$ cat config.mk
export PLATFORM = asap7
export DESIGN_NAME = traffic_ctrl_nway
export DESIGN_NICKNAME = d
export VERILOG_FILES = /design/src/rtl/traffic_ctrl_nway.sv
export SDC_FILE = /design/constraint.sdc
export NUM_CORES = 1
export LEC_CHECK = 0
export ABC_AREA = 1
export ABC_CLOCK_PERIOD_IN_PS = 900
export BUFFER_PORTS_ARGS = -buffer_cell BUFx2_ASAP7_75t_R
export CAP_MARGIN = 20
export CORE_MARGIN = 1.2
export CORE_UTILIZATION = 55
export CORNER = WC
export CTS_CLUSTER_DIAMETER = 20
export DETAILED_ROUTE_END_ITERATION = 10
export GPL_TIMING_DRIVEN = 0
export PLACE_DENSITY_LB_ADDON = 0.25
export SYNTH_ARGS = -nofsm -noshare
export SYNTH_HDL_FRONTEND = slang
export SYNTH_SLANG_ARGS = --single-unit
$ cat constraint.sdc
# times in ps, capacitances in fF
create_clock -name clk -period 900 [get_ports clk]
set_clock_uncertainty 5 [all_clocks]
set_input_delay 90 -clock clk [delete_from_list [all_inputs] [get_ports clk]]
set_output_delay 90 -clock clk [all_outputs]
set_load 5 [all_outputs]
$ cat src/rtl/traffic_ctrl_nway.sv
// Round-robin traffic-light sequencer for 2-4 directions. It runs on a one-second tick enable.
// It adds a flashing-green phase, an all-red clearance phase, pedestrian shortening and night flashing.
module traffic_ctrl_nway #(
  parameter int unsigned NUM_DIR     = 2,
  parameter int unsigned T_GREEN     = 20,
  parameter int unsigned T_FLASH     = 5,
  parameter int unsigned T_YELLOW    = 4,
  parameter int unsigned T_ALLRED    = 1,
  parameter int unsigned T_PED_GREEN = 5
) (
  input  logic                 clk,
  input  logic                 rst,
  input  logic                 sec_tick,
  input  logic                 day_night,
  input  logic [NUM_DIR-1:0]   ped_req,
  output logic [3*NUM_DIR-1:0] light_led,
  output logic [1:0]           active_dir,
  output logic [7:0]           cnt_bcd,
  output logic [NUM_DIR-1:0]   ped_wait
);

  typedef enum logic [2:0] {StGreen, StFlash, StYellow, StAllred, StNight} state_e;

  localparam logic [6:0] TGreen    = 7'(T_GREEN);
  localparam logic [6:0] TFlash    = 7'(T_FLASH);
  localparam logic [6:0] TYellow   = 7'(T_YELLOW);
  localparam logic [6:0] TAllred   = 7'(T_ALLRED);
  localparam logic [6:0] TPedGreen = 7'(T_PED_GREEN);
  localparam logic [1:0] LastDir   = 2'(NUM_DIR - 1);

  state_e             state_q, state_d;
  logic [6:0]         ptimer_q, ptimer_d;
  logic [1:0]         dir_q, dir_d;
  logic [NUM_DIR-1:0] pend_q, pend_d;
  logic               flash_q, flash_d;

  logic [NUM_DIR-1:0] active_oh;
  logic [1:0]         dir_next;
  logic               enter_green;
  logic               clamp;

  always_comb begin
    active_oh = '0;
    for (int d = 0; d < NUM_DIR; d++) begin
      active_oh[d] = (dir_q == 2'(d));
    end
  end

  assign dir_next = (dir_q == LastDir) ? 2'd0 : dir_q + 2'd1;
  assign clamp    = (|(pend_q & ~active_oh)) && (ptimer_q > TPedGreen);

  always_comb begin
    state_d     = state_q;
    ptimer_d    = ptimer_q;
    dir_d       = dir_q;
    flash_d     = flash_q;
    enter_green = 1'b0;
    // The direction holding green never latches its own request.
    pend_d = pend_q | (ped_req & ~(((state_q == StGreen) || (state_q == StFlash)) ?
                                   active_oh : '0));
    if (!day_night) begin
      state_d = StNight;
      if (sec_tick && (state_q == StNight)) flash_d = ~flash_q;
    end else if (state_q == StNight) begin
      if (T_ALLRED != 0) begin
        state_d  = StAllred;
        ptimer_d = TAllred;
        dir_d    = LastDir;
      end else begin
        dir_d       = 2'd0;
        enter_green = 1'b1;
      end
    end else if (sec_tick) begin
      if (state_q == StFlash) flash_d = ~flash_q;
      if (ptimer_q == 7'd1) begin
        unique case (state_q)
          StGreen: begin
            if (T_FLASH != 0) begin
              state_d  = StFlash;
              ptimer_d = TFlash;
              flash_d  = 1'b1;
            end else begin
              state_d  = StYellow;
              ptimer_d = TYellow;
            end
          end
          StFlash: begin
            state_d  = StYellow;
            ptimer_d = TYellow;
          end
          StYellow: begin
            if (T_ALLRED != 0) begin
              state_d  = StAllred;
              ptimer_d = TAllred;
            end else begin
              dir_d       = dir_next;
              enter_green = 1'b1;
            end
          end
          default: begin
            dir_d       = dir_next;
            enter_green = 1'b1;
          end
        endcase
      end else begin
        ptimer_d = ptimer_q - 7'd1;
      end
    end else if ((state_q == StGreen) && clamp) begin
      ptimer_d = TPedGreen;
    end

    if (enter_green) begin
      state_d  = StGreen;
      ptimer_d = TGreen;
      for (int d = 0; d < NUM_DIR; d++) begin
        if (dir_d == 2'(d)) pend_d[d] = 1'b0;
      end
    end
  end

  always_ff @(posedge clk) begin
    if (rst) begin
      state_q  <= StGreen;
      ptimer_q <= TGreen;
      dir_q    <= 2'd0;
      pend_q   <= '0;
      flash_q  <= 1'b0;
    end else begin
      state_q  <= state_d;
      ptimer_q <= ptimer_d;
      dir_q    <= dir_d;
      pend_q   <= pend_d;
      flash_q  <= flash_d;
    end
  end

  always_comb begin
    light_led = '0;
    for (int d = 0; d < NUM_DIR; d++) begin
      unique case (state_q)
        StGreen:  light_led[3*d +: 3] = active_oh[d] ? 3'b001 : 3'b100;
        StFlash:  light_led[3*d +: 3] = active_oh[d] ? {2'b00, flash_q} : 3'b100;
        StYellow: light_led[3*d +: 3] = active_oh[d] ? 3'b010 : 3'b100;
        StAllred: light_led[3*d +: 3] = 3'b100;
        default:  light_led[3*d +: 3] = {1'b0, flash_q, 1'b0};
      endcase
    end
  end

  logic [6:0] cnt_bin;
  always_comb begin
    unique case (state_q)
      StGreen:  cnt_bin = ptimer_q + TFlash + TYellow;
      StFlash:  cnt_bin = ptimer_q + TYellow;
      StYellow: cnt_bin = ptimer_q;
      default:  cnt_bin = 7'd0;
    endcase
    cnt_bcd = {4'(cnt_bin / 7'd10), 4'(cnt_bin % 7'd10)};
  end

  assign active_dir = dir_q;
  assign ped_wait   = pend_q;

endmodule
==> flow_summary.html, run 1 <==
<table>
<tr><th>Metric</th><th>Value</th></tr>
<tr><th colspan="2">Logic synthesis</th></tr>
<tr><td>Unique masters post-synth</td><td>31</td></tr>
<tr><td>Share of the synthesized netlist area taken by xor and xnor gates</td><td>4.49%</td></tr>
<tr><td>Sequential element share of the synthesized area</td><td>between 10% and 20%</td></tr>
<tr><td>Compound-cell area share of the yosys netlist</td><td>32.0%</td></tr>
<tr><td>Warning count from the yosys run</td><td>1</td></tr>
<tr><td>Simple-gate share of the synthesized area</td><td>between 30% and 40%</td></tr>
<tr><td>Syn Nets</td><td>277</td></tr>
<tr><td>Mean area per synthesized cell</td><td>0.105 um2</td></tr>
<tr><td>Combinational family with the most area after synthesis</td><td>simple AND/OR/NAND/NOR gates</td></tr>
<tr><td>Post-synthesis adder-cell area fraction</td><td>0%</td></tr>
<tr><td>Synth Cell Area</td><td>between 20 and 30 um2</td></tr>
<tr><td>Yosys reg bits</td><td>15</td></tr>
<tr><td>Number of instances in the synthesized netlist</td><td>271</td></tr>
<tr><th colspan="2">Worst hold path</th></tr>
<tr><td>Worst Hold Depth</td><td>2</td></tr>
<tr><td>Hold crit path type</td><td>primary input to flip-flop</td></tr>
<tr><td>Min-Delay Endpoint</td><td>active_dir[0]$_SDFF_PP0_</td></tr>
<tr><td>Source of the worst hold timing path</td><td>rst</td></tr>
<tr><th colspan="2">Cells and area</th></tr>
<tr><td>Fraction of final layout cells with drive strength greater than 1</td><td>32.2%</td></tr>
<tr><td>Layout overhead on the synthesized area</td><td>16.0%</td></tr>
<tr><td>Combined area of the multi-input logic cells</td><td>21.0 um2</td></tr>
<tr><td>Commonest cells after routing, fill and taps aside</td><td>45 x BUFx2_ASAP7_75t_R, 40 x INVx1_ASAP7_75t_R, 29 x NAND2x1_ASAP7_75t_R</td></tr>
<tr><td># nets final</td><td>318</td></tr>
<tr><td>Antenna diode count</td><td>0</td></tr>
<tr><td>Register area</td><td>4.37 um2</td></tr>
<tr><td>Most common cell after layout, fill and taps aside</td><td>BUFx2_ASAP7_75t_R</td></tr>
<tr><td>Fill cell instance count of the final layout</td><td>296</td></tr>
<tr><th colspan="2">STA</th></tr>
<tr><td>Worst slew pin tran</td><td>106 ps</td></tr>
<tr><td>Period utilization</td><td>a little over nine tenths</td></tr>
<tr><td>Setup slack after layout</td><td>around 33 ps</td></tr>
<tr><td>Final Hold Vio Count</td><td>0</td></tr>
<tr><td>Setup Viol. Count Final</td><td>0</td></tr>
<tr><td>Final count of pins violating max slew</td><td>0</td></tr>
<tr><td>Period minus WS final</td><td>867 ps</td></tr>
<tr><td>Upper clock frequency limit</td><td>between 1000 and 1500 MHz</td></tr>
<tr><td>Worst slew margin relative to its limit</td><td>66.9%</td></tr>
<tr><th colspan="2">Worst setup path</th></tr>
<tr><td>Reg2reg setup slack</td><td>296 ps</td></tr>
<tr><td>Worst R2R Path Depth</td><td>11</td></tr>
<tr><td>Reg-to-Reg Start</td><td>active_dir[0]$_SDFF_PP0_</td></tr>
<tr><td>Critical Path RT</td><td>805 ps</td></tr>
<tr><td>Capturing element type of the critical path</td><td>primary output</td></tr>
<tr><td>Most common cell on crit path</td><td>AOI21x1_ASAP7_75t_R</td></tr>
<tr><td>Slowest-stage cell, CP</td><td>DFFHQNx1_ASAP7_75t_R</td></tr>
<tr><td>Critical register-to-register path endpoint</td><td>ptimer_q[6]$_SDFFE_PP0P_</td></tr>
<tr><td>Delay contributed by the slowest stage of the critical path</td><td>88 ps</td></tr>
<tr><td>Highest net fanout along the worst path</td><td>7</td></tr>
<tr><td>Critical Path AT</td><td>772 ps</td></tr>
<tr><td>Cell breakdown of the critical path</td><td>BUFx6f, NAND2x2, NOR2x2, NAND2x1, OAI21x1, AOI21x1, AOI21x1, AOI211x1, XNOR2x2, AOI21x1, NAND2x1, NAND2x2, OAI21x1, AOI21x1, NOR2x1, BUFx2</td></tr>
<tr><td>Worst setup path class</td><td>flip-flop to primary output</td></tr>
<tr><td>Worst Setup Start Kind</td><td>flip-flop</td></tr>
<tr><th colspan="2">Clocking</th></tr>
<tr><td>Worst-skew pair later-pin latency</td><td>67 ps</td></tr>
<tr><td>Clock buffer count from CTS</td><td>3</td></tr>
<tr><td>TritonCTS clock tree</td><td>built</td></tr>
<tr><td>CTS Hold Buffers Added</td><td>0</td></tr>
<tr><td>Number of clock sinks</td><td>15</td></tr>
<tr><td>Clock-pin transition on the worst setup and hold timing paths</td><td>47 ps</td></tr>
<tr><td>Max Root-Sink Buffers</td><td>2</td></tr>
<tr><td>H-tree depth</td><td>1</td></tr>
<tr><td>Clock root buffer</td><td>BUFx2_ASAP7_75t_R</td></tr>
<tr><th colspan="2">Placement</th></tr>
<tr><td>Count of port buffers added during placement</td><td>23</td></tr>
<tr><td>Detailed placer's ending HPWL</td><td>427 um</td></tr>
<tr><td>Placer congestion estimate</td><td>0.550</td></tr>
<tr><td>Post-placement setup slack</td><td>62.2 ps</td></tr>
<tr><th colspan="2">Pwr</th></tr>
<tr><td>Cell Pwr Density</td><td>2310 nW/um2</td></tr>
<tr><td>Worst voltage drop across the vdd grid</td><td>543 uV</td></tr>
<tr><td>Leakage component of the power</td><td>403 nW</td></tr>
<tr><td>Post-layout power</td><td>0.0764 mW</td></tr>
<tr><th colspan="2">Global routing</th></tr>
<tr><td>Largest net degree at the start of global routing</td><td>10</td></tr>
<tr><td>Total gr overflow</td><td>0</td></tr>
<tr><td>Global-route wire length before repair</td><td>868 um</td></tr>
<tr><td>Total routing resource utilization after global routing</td><td>7.13%</td></tr>
<tr><td>Vias in the first global route</td><td>between 2,000 and 2,500</td></tr>
<tr><th colspan="2">Drt</th></tr>
<tr><td>Routed length per placed instance</td><td>1.47 um</td></tr>
<tr><td>DRC marker count from the first detailed-route iteration</td><td>44</td></tr>
<tr><td>M3 routed wirelength</td><td>roughly 270 um</td></tr>
<tr><td>Amount of wire on M4 after detailed routing</td><td>43 um</td></tr>
<tr><td>Post-route ant nets</td><td>0</td></tr>
<tr><td>Number of detailed-route iterations in the first pass</td><td>3</td></tr>
<tr><td>Vias per inst</td><td>6.38</td></tr>
<tr><td>Count of unresolved DRC violations after routing</td><td>0</td></tr>
<tr><td>Count of vias placed by the detailed router</td><td>roughly 2,300</td></tr>
<tr><td>Sum of routed wire segments on M2</td><td>214 um</td></tr>
<tr><td>Final routed wirelength across all metal layers</td><td>534 um</td></tr>
<tr><th colspan="2">Die</th></tr>
<tr><td>Placement row count</td><td>26</td></tr>
<tr><td>Effective utilization at floorplan</td><td>57.1%</td></tr>
<tr><td>Number of placed I/O pins</td><td>24</td></tr>
<tr><td>Area of the core region</td><td>50.0 um2</td></tr>
<tr><td>Die Outline Area</td><td>92.3 um2</td></tr>
<tr><td>Die extent in y</td><td>9.61 um</td></tr>
<tr><td>Width of the die</td><td>9.61 um</td></tr>
<tr><th colspan="2">Outcome</th></tr>
<tr><td>Outcome</td><td>finished, final reports clean</td></tr>
<tr><th colspan="2">Job</th></tr>
<tr><td>Number of violations of the max-capacitance limit</td><td>0</td></tr>
</table>
registers in the layout, indices dropped and copies added, names as in the netlist:
name	cells
active_dir	2
flash_q	1
ped_wait	2
ptimer_q	7
state_q	3
stage by stage:
step                TNS (ps)  instances  hold WS [ps]  cell area [um2]  utilization [%]
floorplan                  0        271          80.1             28.6                -
CTS                        0        351          33.5             32.1             64.2
detailed placement         0        346           113             31.8             63.5
finish                     0        363          32.8             33.2             66.3
global route           -9.50        363          31.2             33.2             66.3
global placement           0        346           112             31.8             63.5
report_power, final:
group | internal (mW) | switching [mW] | leakage [nW] | total (mW)
combinational | 0.0197 | 0.0305 | 358 | 0.0505
sequential | 0.0166 | 0.000512 | 41.5 | 0.0171
clock | 0.00352 | 0.00525 | 3.77 | 0.00877
cell usage after synthesis (all sizes together):
library cell	number	share of area, %
NAND3	3	1.7
AND3	12	3.7
NOR3	3	1.7
AND4	3	1.1
AOI22	1	0.51
OR3	10	3.1
NAND2	32	10
XOR2	7	3.9
INV	45	7.2
AOI211	6	3.7
OA211	6	2.4
AOI21	22	9.0
AO21	19	5.8
OAI21	15	6.1
BUF	13	4.1
NOR2	30	10
AND2	15	4.6
OAI22	1	0.51
OR4	2	0.71
XNOR2	1	0.56
DFFHQN	15	15
AO221	1	0.51
AO32	4	1.6
OA21	5	1.8
what timing repair did:
action | in CTS | in global routing
setup buffers | 1 | 12
resized for setup | 0 | 1
endpoints found under the setup margin | 3 | 4
pin swaps | 0 | 4
worst max-delay path, delay by kind of cell, from the launching register on:
family / cells / cell delay (ps)
simple gates: 6 / 194
buf+inv: 2 / 83
xor+xnor: 1 / 76
flops: 1 / 88
compound gates: 7 / 259
cells by family (layout without fill, tap and decap cells):
group | after synthesis | in the layout
flip-flops | 15 | 15
AO/OA/AOI/OAI | 80 | 80
buffers and inverters | 58 | 98
XOR/XNOR | 8 | 8
AND/OR/NAND/NOR | 110 | 110
worst max path at each step:
stage / startpoint / to / slack [ps] / cells after the start
finish: state_q[1]$_SDFFE_PP0P_ / cnt_bcd[1] / 33 / 16
global route: state_q[1]$_SDFFE_PP0P_ / cnt_bcd[1] / -9 / 16
global placement: state_q[0]$_SDFFE_PP0P_ / cnt_bcd[1] / 68 / 15
CTS: ptimer_q[3]$_SDFFE_PP0P_ / cnt_bcd[1] / 2 / 15
detailed placement: state_q[0]$_SDFFE_PP0P_ / cnt_bcd[1] / 62 / 15
floorplan: state_q[0]$_SDFFE_PP0P_ / cnt_bcd[1] / 114 / 14
layout make-up:
| type | count | share of cell area, % |
|---|---|---|
| inverters | 45 | 6.20 |
| repair buffers | 36 | 8.18 |
| clock buffers | 4 | 0.880 |
| flip-flops and latches | 15 | 13.2 |
| well taps | 52 | 4.57 |
| multi-input cells | 198 | 63.4 |
| plain buffers | 13 | 3.56 |
layer usage:
| layer | part of all wire, % | track usage [%] | vias to the layer above |
|---|---|---|---|
| M7 | 0 | 0 | - |
| M3 | 50 | 14.6 | 95 |
| M1 | - | - | 976 |
| M2 | 40 | 16.3 | 1234 |
| M5 | 1.9 | 1.32 | 0 |
| M6 | 0 | 0 | 0 |
| M4 | 8.1 | 2.00 | 11 |
(Power assumes the default switching activity.)
==> run 2: changes to the inputs <==
Settings changed: PLACE_DENSITY set to 0.76, PLACE_DENSITY_LB_ADDON 0.25 to not set.
==> run 2 against run 1 <==
Die area did not move. Fmax up 0.25%. Design area up 0.48%. Total power down 0.59%. Global-route usage shrank 0.083 points. Clock power down 0.5%. First-iteration DRC count is 41% lower. Critical path depth unchanged. Sequential cell count unchanged. Combinational power about the same. Largest power group unchanged. Highest routed layer unchanged.
==> flow_summary.html, run 2 (synthesis results as in run 1) <==
<table>
<tr><th>Metric</th><th>Value</th></tr>
<tr><th colspan="2">STA</th></tr>
<tr><td>Final worst hold slack</td><td>~35 ps</td></tr>
<tr><td>Worst slew pin tran</td><td>approximately 110 ps</td></tr>
<tr><td>Setup Viol. Count Final</td><td>0</td></tr>
<tr><td>Final Hold Vio Count</td><td>0</td></tr>
<tr><td>Period utilization</td><td>96.1%</td></tr>
<tr><td>Final-layout setup total negative slack</td><td>0 ps</td></tr>
<tr><td>Setup repair after global routing missed its margin</td><td>no</td></tr>
<tr><td>Worst slew margin relative to its limit</td><td>65.8%</td></tr>
<tr><td>Final count of pins violating max slew</td><td>0</td></tr>
<tr><td>Upper clock frequency limit</td><td>between 1000 and 1500 MHz</td></tr>
<tr><td>Period minus WS final</td><td>865 ps</td></tr>
<tr><th colspan="2">Clocking</th></tr>
<tr><td>Clock root buffer</td><td>BUFx2_ASAP7_75t_R</td></tr>
<tr><td>Max Root-Sink Buffers</td><td>2</td></tr>
<tr><td>H-tree depth</td><td>1</td></tr>
<tr><td>Worst-skew pair later-pin latency</td><td>66 ps</td></tr>
<tr><td>Number of clock sinks</td><td>15</td></tr>
<tr><td>Clock buffer count from CTS</td><td>3</td></tr>
<tr><td>Clock-pin transition on the worst setup and hold timing paths</td><td>46 ps</td></tr>
<tr><td>TritonCTS clock tree</td><td>built</td></tr>
<tr><th colspan="2">Die</th></tr>
<tr><td>Number of placed I/O pins</td><td>24</td></tr>
<tr><td>Placement row count</td><td>26</td></tr>
<tr><td>Width of the die</td><td>9.61 um</td></tr>
<tr><td>Die extent in y</td><td>9.61 um</td></tr>
<tr><td>Die Outline Area</td><td>92.3 um2</td></tr>
<tr><td>Area of the core region</td><td>50.0 um2</td></tr>
<tr><td>Effective utilization at floorplan</td><td>57.1%</td></tr>
<tr><th colspan="2">Cells and area</th></tr>
<tr><td>Largest Register</td><td>ptimer_q</td></tr>
<tr><td>Fraction of final layout cells with drive strength greater than 1</td><td>approximately a third</td></tr>
<tr><td>Largest register FFs</td><td>7</td></tr>
<tr><td>Biggest regs</td><td>ptimer_q (7), state_q (3)</td></tr>
<tr><td>Commonest cells after routing, fill and taps aside</td><td>47 x BUFx2_ASAP7_75t_R, 40 x INVx1_ASAP7_75t_R, 29 x NAND2x1_ASAP7_75t_R</td></tr>
<tr><td>Layout overhead on the synthesized area</td><td>16.6%</td></tr>
<tr><td>Utilization after layout</td><td>66.6%</td></tr>
<tr><td>Most common cell after layout, fill and taps aside</td><td>BUFx2_ASAP7_75t_R</td></tr>
<tr><td>Combined area of the multi-input logic cells</td><td>21.1 um2</td></tr>
<tr><td># nets final</td><td>between 300 and 400</td></tr>
<tr><td>Antenna diode count</td><td>0</td></tr>
<tr><td>Register area</td><td>4.37 um2</td></tr>
<tr><td>Fill cell instance count of the final layout</td><td>313</td></tr>
<tr><th colspan="2">Placement</th></tr>
<tr><td>Count of port buffers added during placement</td><td>23</td></tr>
<tr><td>Placer congestion estimate</td><td>around 0.53</td></tr>
<tr><td>Detailed placer's ending HPWL</td><td>429 um</td></tr>
<tr><th colspan="2">Worst setup path</th></tr>
<tr><td>Most common cell on crit path</td><td>AOI21x1_ASAP7_75t_R</td></tr>
<tr><td>Cell breakdown of the critical path</td><td>BUFx6f, NAND2x2, NOR2x2, AOI21x1, NAND2x1, OAI21x1, AOI21x1, AOI211x1, XNOR2x2, AOI21x1, NAND2x1, NAND2x2, OAI21x1, AOI21x1, NOR2x1, BUFx2</td></tr>
<tr><td>Worst Setup Start Kind</td><td>flip-flop</td></tr>
<tr><td>Capturing element type of the critical path</td><td>primary output</td></tr>
<tr><td>Worst setup path class</td><td>flip-flop to primary output</td></tr>
<tr><td>Delay contributed by the slowest stage of the critical path</td><td>88 ps</td></tr>
<tr><td>Critical Path AT</td><td>770 ps</td></tr>
<tr><td>Gate family responsible for the most delay along the worst path</td><td>compound AO/OA/AOI/OAI gates</td></tr>
<tr><td>Highest net fanout along the worst path</td><td>7</td></tr>
<tr><td>Critical Path RT</td><td>805 ps</td></tr>
<tr><td>Slowest-stage cell, CP</td><td>DFFHQNx1_ASAP7_75t_R</td></tr>
<tr><td>Number of buffer and inverter instances along the worst setup path</td><td>2</td></tr>
<tr><th colspan="2">Global routing</th></tr>
<tr><td>Total routing resource utilization after global routing</td><td>7.05%</td></tr>
<tr><td>Global-route wire length before repair</td><td>848 um</td></tr>
<tr><td>Largest net degree at the start of global routing</td><td>10</td></tr>
<tr><td>Total gr overflow</td><td>0</td></tr>
<tr><td>Vias in the first global route</td><td>between 1,500 and 2,000</td></tr>
<tr><th colspan="2">Drt</th></tr>
<tr><td>Vias per inst</td><td>approximately 6.3</td></tr>
<tr><td>Count of unresolved DRC violations after routing</td><td>0</td></tr>
<tr><td>Count of vias placed by the detailed router</td><td>2,304</td></tr>
<tr><td>Post-route ant nets</td><td>0</td></tr>
<tr><td>DRC marker count from the first detailed-route iteration</td><td>26</td></tr>
<tr><td>Routed length per placed instance</td><td>roughly 1.4 um</td></tr>
<tr><td>Number of detailed-route iterations in the first pass</td><td>2</td></tr>
<tr><td>Final routed wirelength across all metal layers</td><td>524 um</td></tr>
<tr><th colspan="2">Outcome</th></tr>
<tr><td>Outcome</td><td>finished, final reports clean</td></tr>
<tr><th colspan="2">Pwr</th></tr>
<tr><td>Cell Pwr Density</td><td>about 2300 nW/um2</td></tr>
<tr><td>Leakage component of the power</td><td>slightly above 400 nW</td></tr>
<tr><td>Worst voltage drop across the vdd grid</td><td>~500 uV</td></tr>
<tr><td>Post-layout power</td><td>approximately 0.076 mW</td></tr>
<tr><th colspan="2">Job</th></tr>
<tr><td>Number of violations of the max-capacitance limit</td><td>0</td></tr>
<tr><th colspan="2">Worst hold path</th></tr>
<tr><td>Hold crit path type</td><td>primary input to flip-flop</td></tr>
</table>
run 2: metal layers:
metal | vias up | routed length [um] | track usage, %
M1 | 979 | - | -
M2 | 1212 | 201 | 15.4
M3 | 101 | 264 | 15.1
M4 | 12 | 51 | 2.27
M5 | 0 | 6 | 0.944
M6 | 0 | 0 | 0
M7 | - | 0 | 0
run 2: worst paths after layout:
path	startpoint	to	slack, ps	cells after the start
min reg2reg	ptimer_q[5]$_SDFFE_PP0P_	ptimer_q[5]$_SDFFE_PP0P_	117	2
max reg2reg	state_q[1]$_SDFFE_PP0P_	ptimer_q[6]$_SDFFE_PP0P_	291	12
min	rst	active_dir[0]$_SDFF_PP0_	35	2
max	state_q[1]$_SDFFE_PP0P_	cnt_bcd[1]	35	16
run 2: final cells by class:
cell class,count,share of cell area [%]
plain buffers,13,3.54
flip-flops and latches,15,13.1
repair buffers,38,8.40
inverters,45,6.17
well taps,52,4.55
multi-input cells,198,63.3
clock buffers,4,0.875
run 2: stage by stage:
step           worst slack [ps]  instance area [um2]  instances
2_1_floorplan               114                 28.6        271
3_3_place_gp               69.2                 31.8        346
3_5_place_dp               63.8                 31.8        346
4_1_cts                    15.3                 32.3        353
5_1_grt                   0.136                 33.3        365
6_report                   34.8                 33.3        365
run 2: worst register-to-register path: cells and delay by family, from the launching register on:
kind	cells	stage delay (ps)
AO/OA/AOI/OAI	1	35
XOR/XNOR	1	46
buffers and inverters	3	102
flip-flops	1	87
AND/OR/NAND/NOR	7	312
run 2: power by group:
| group | internal, mW | switching, mW |
|---|---|---|
| clock network | 0.00352 | 0.00521 |
| logic | 0.0194 | 0.0304 |
| registers | 0.0166 | 0.000464 |
| total | 0.0395 | 0.0361 |
run 2: timing repair:
item / CTS / global route
setup buffers: 3 / 12
resized for setup: 0 / 1
hold buffers: 0 / 0
pin swaps: 0 / 4
setup endpoints to repair: 3 / 3
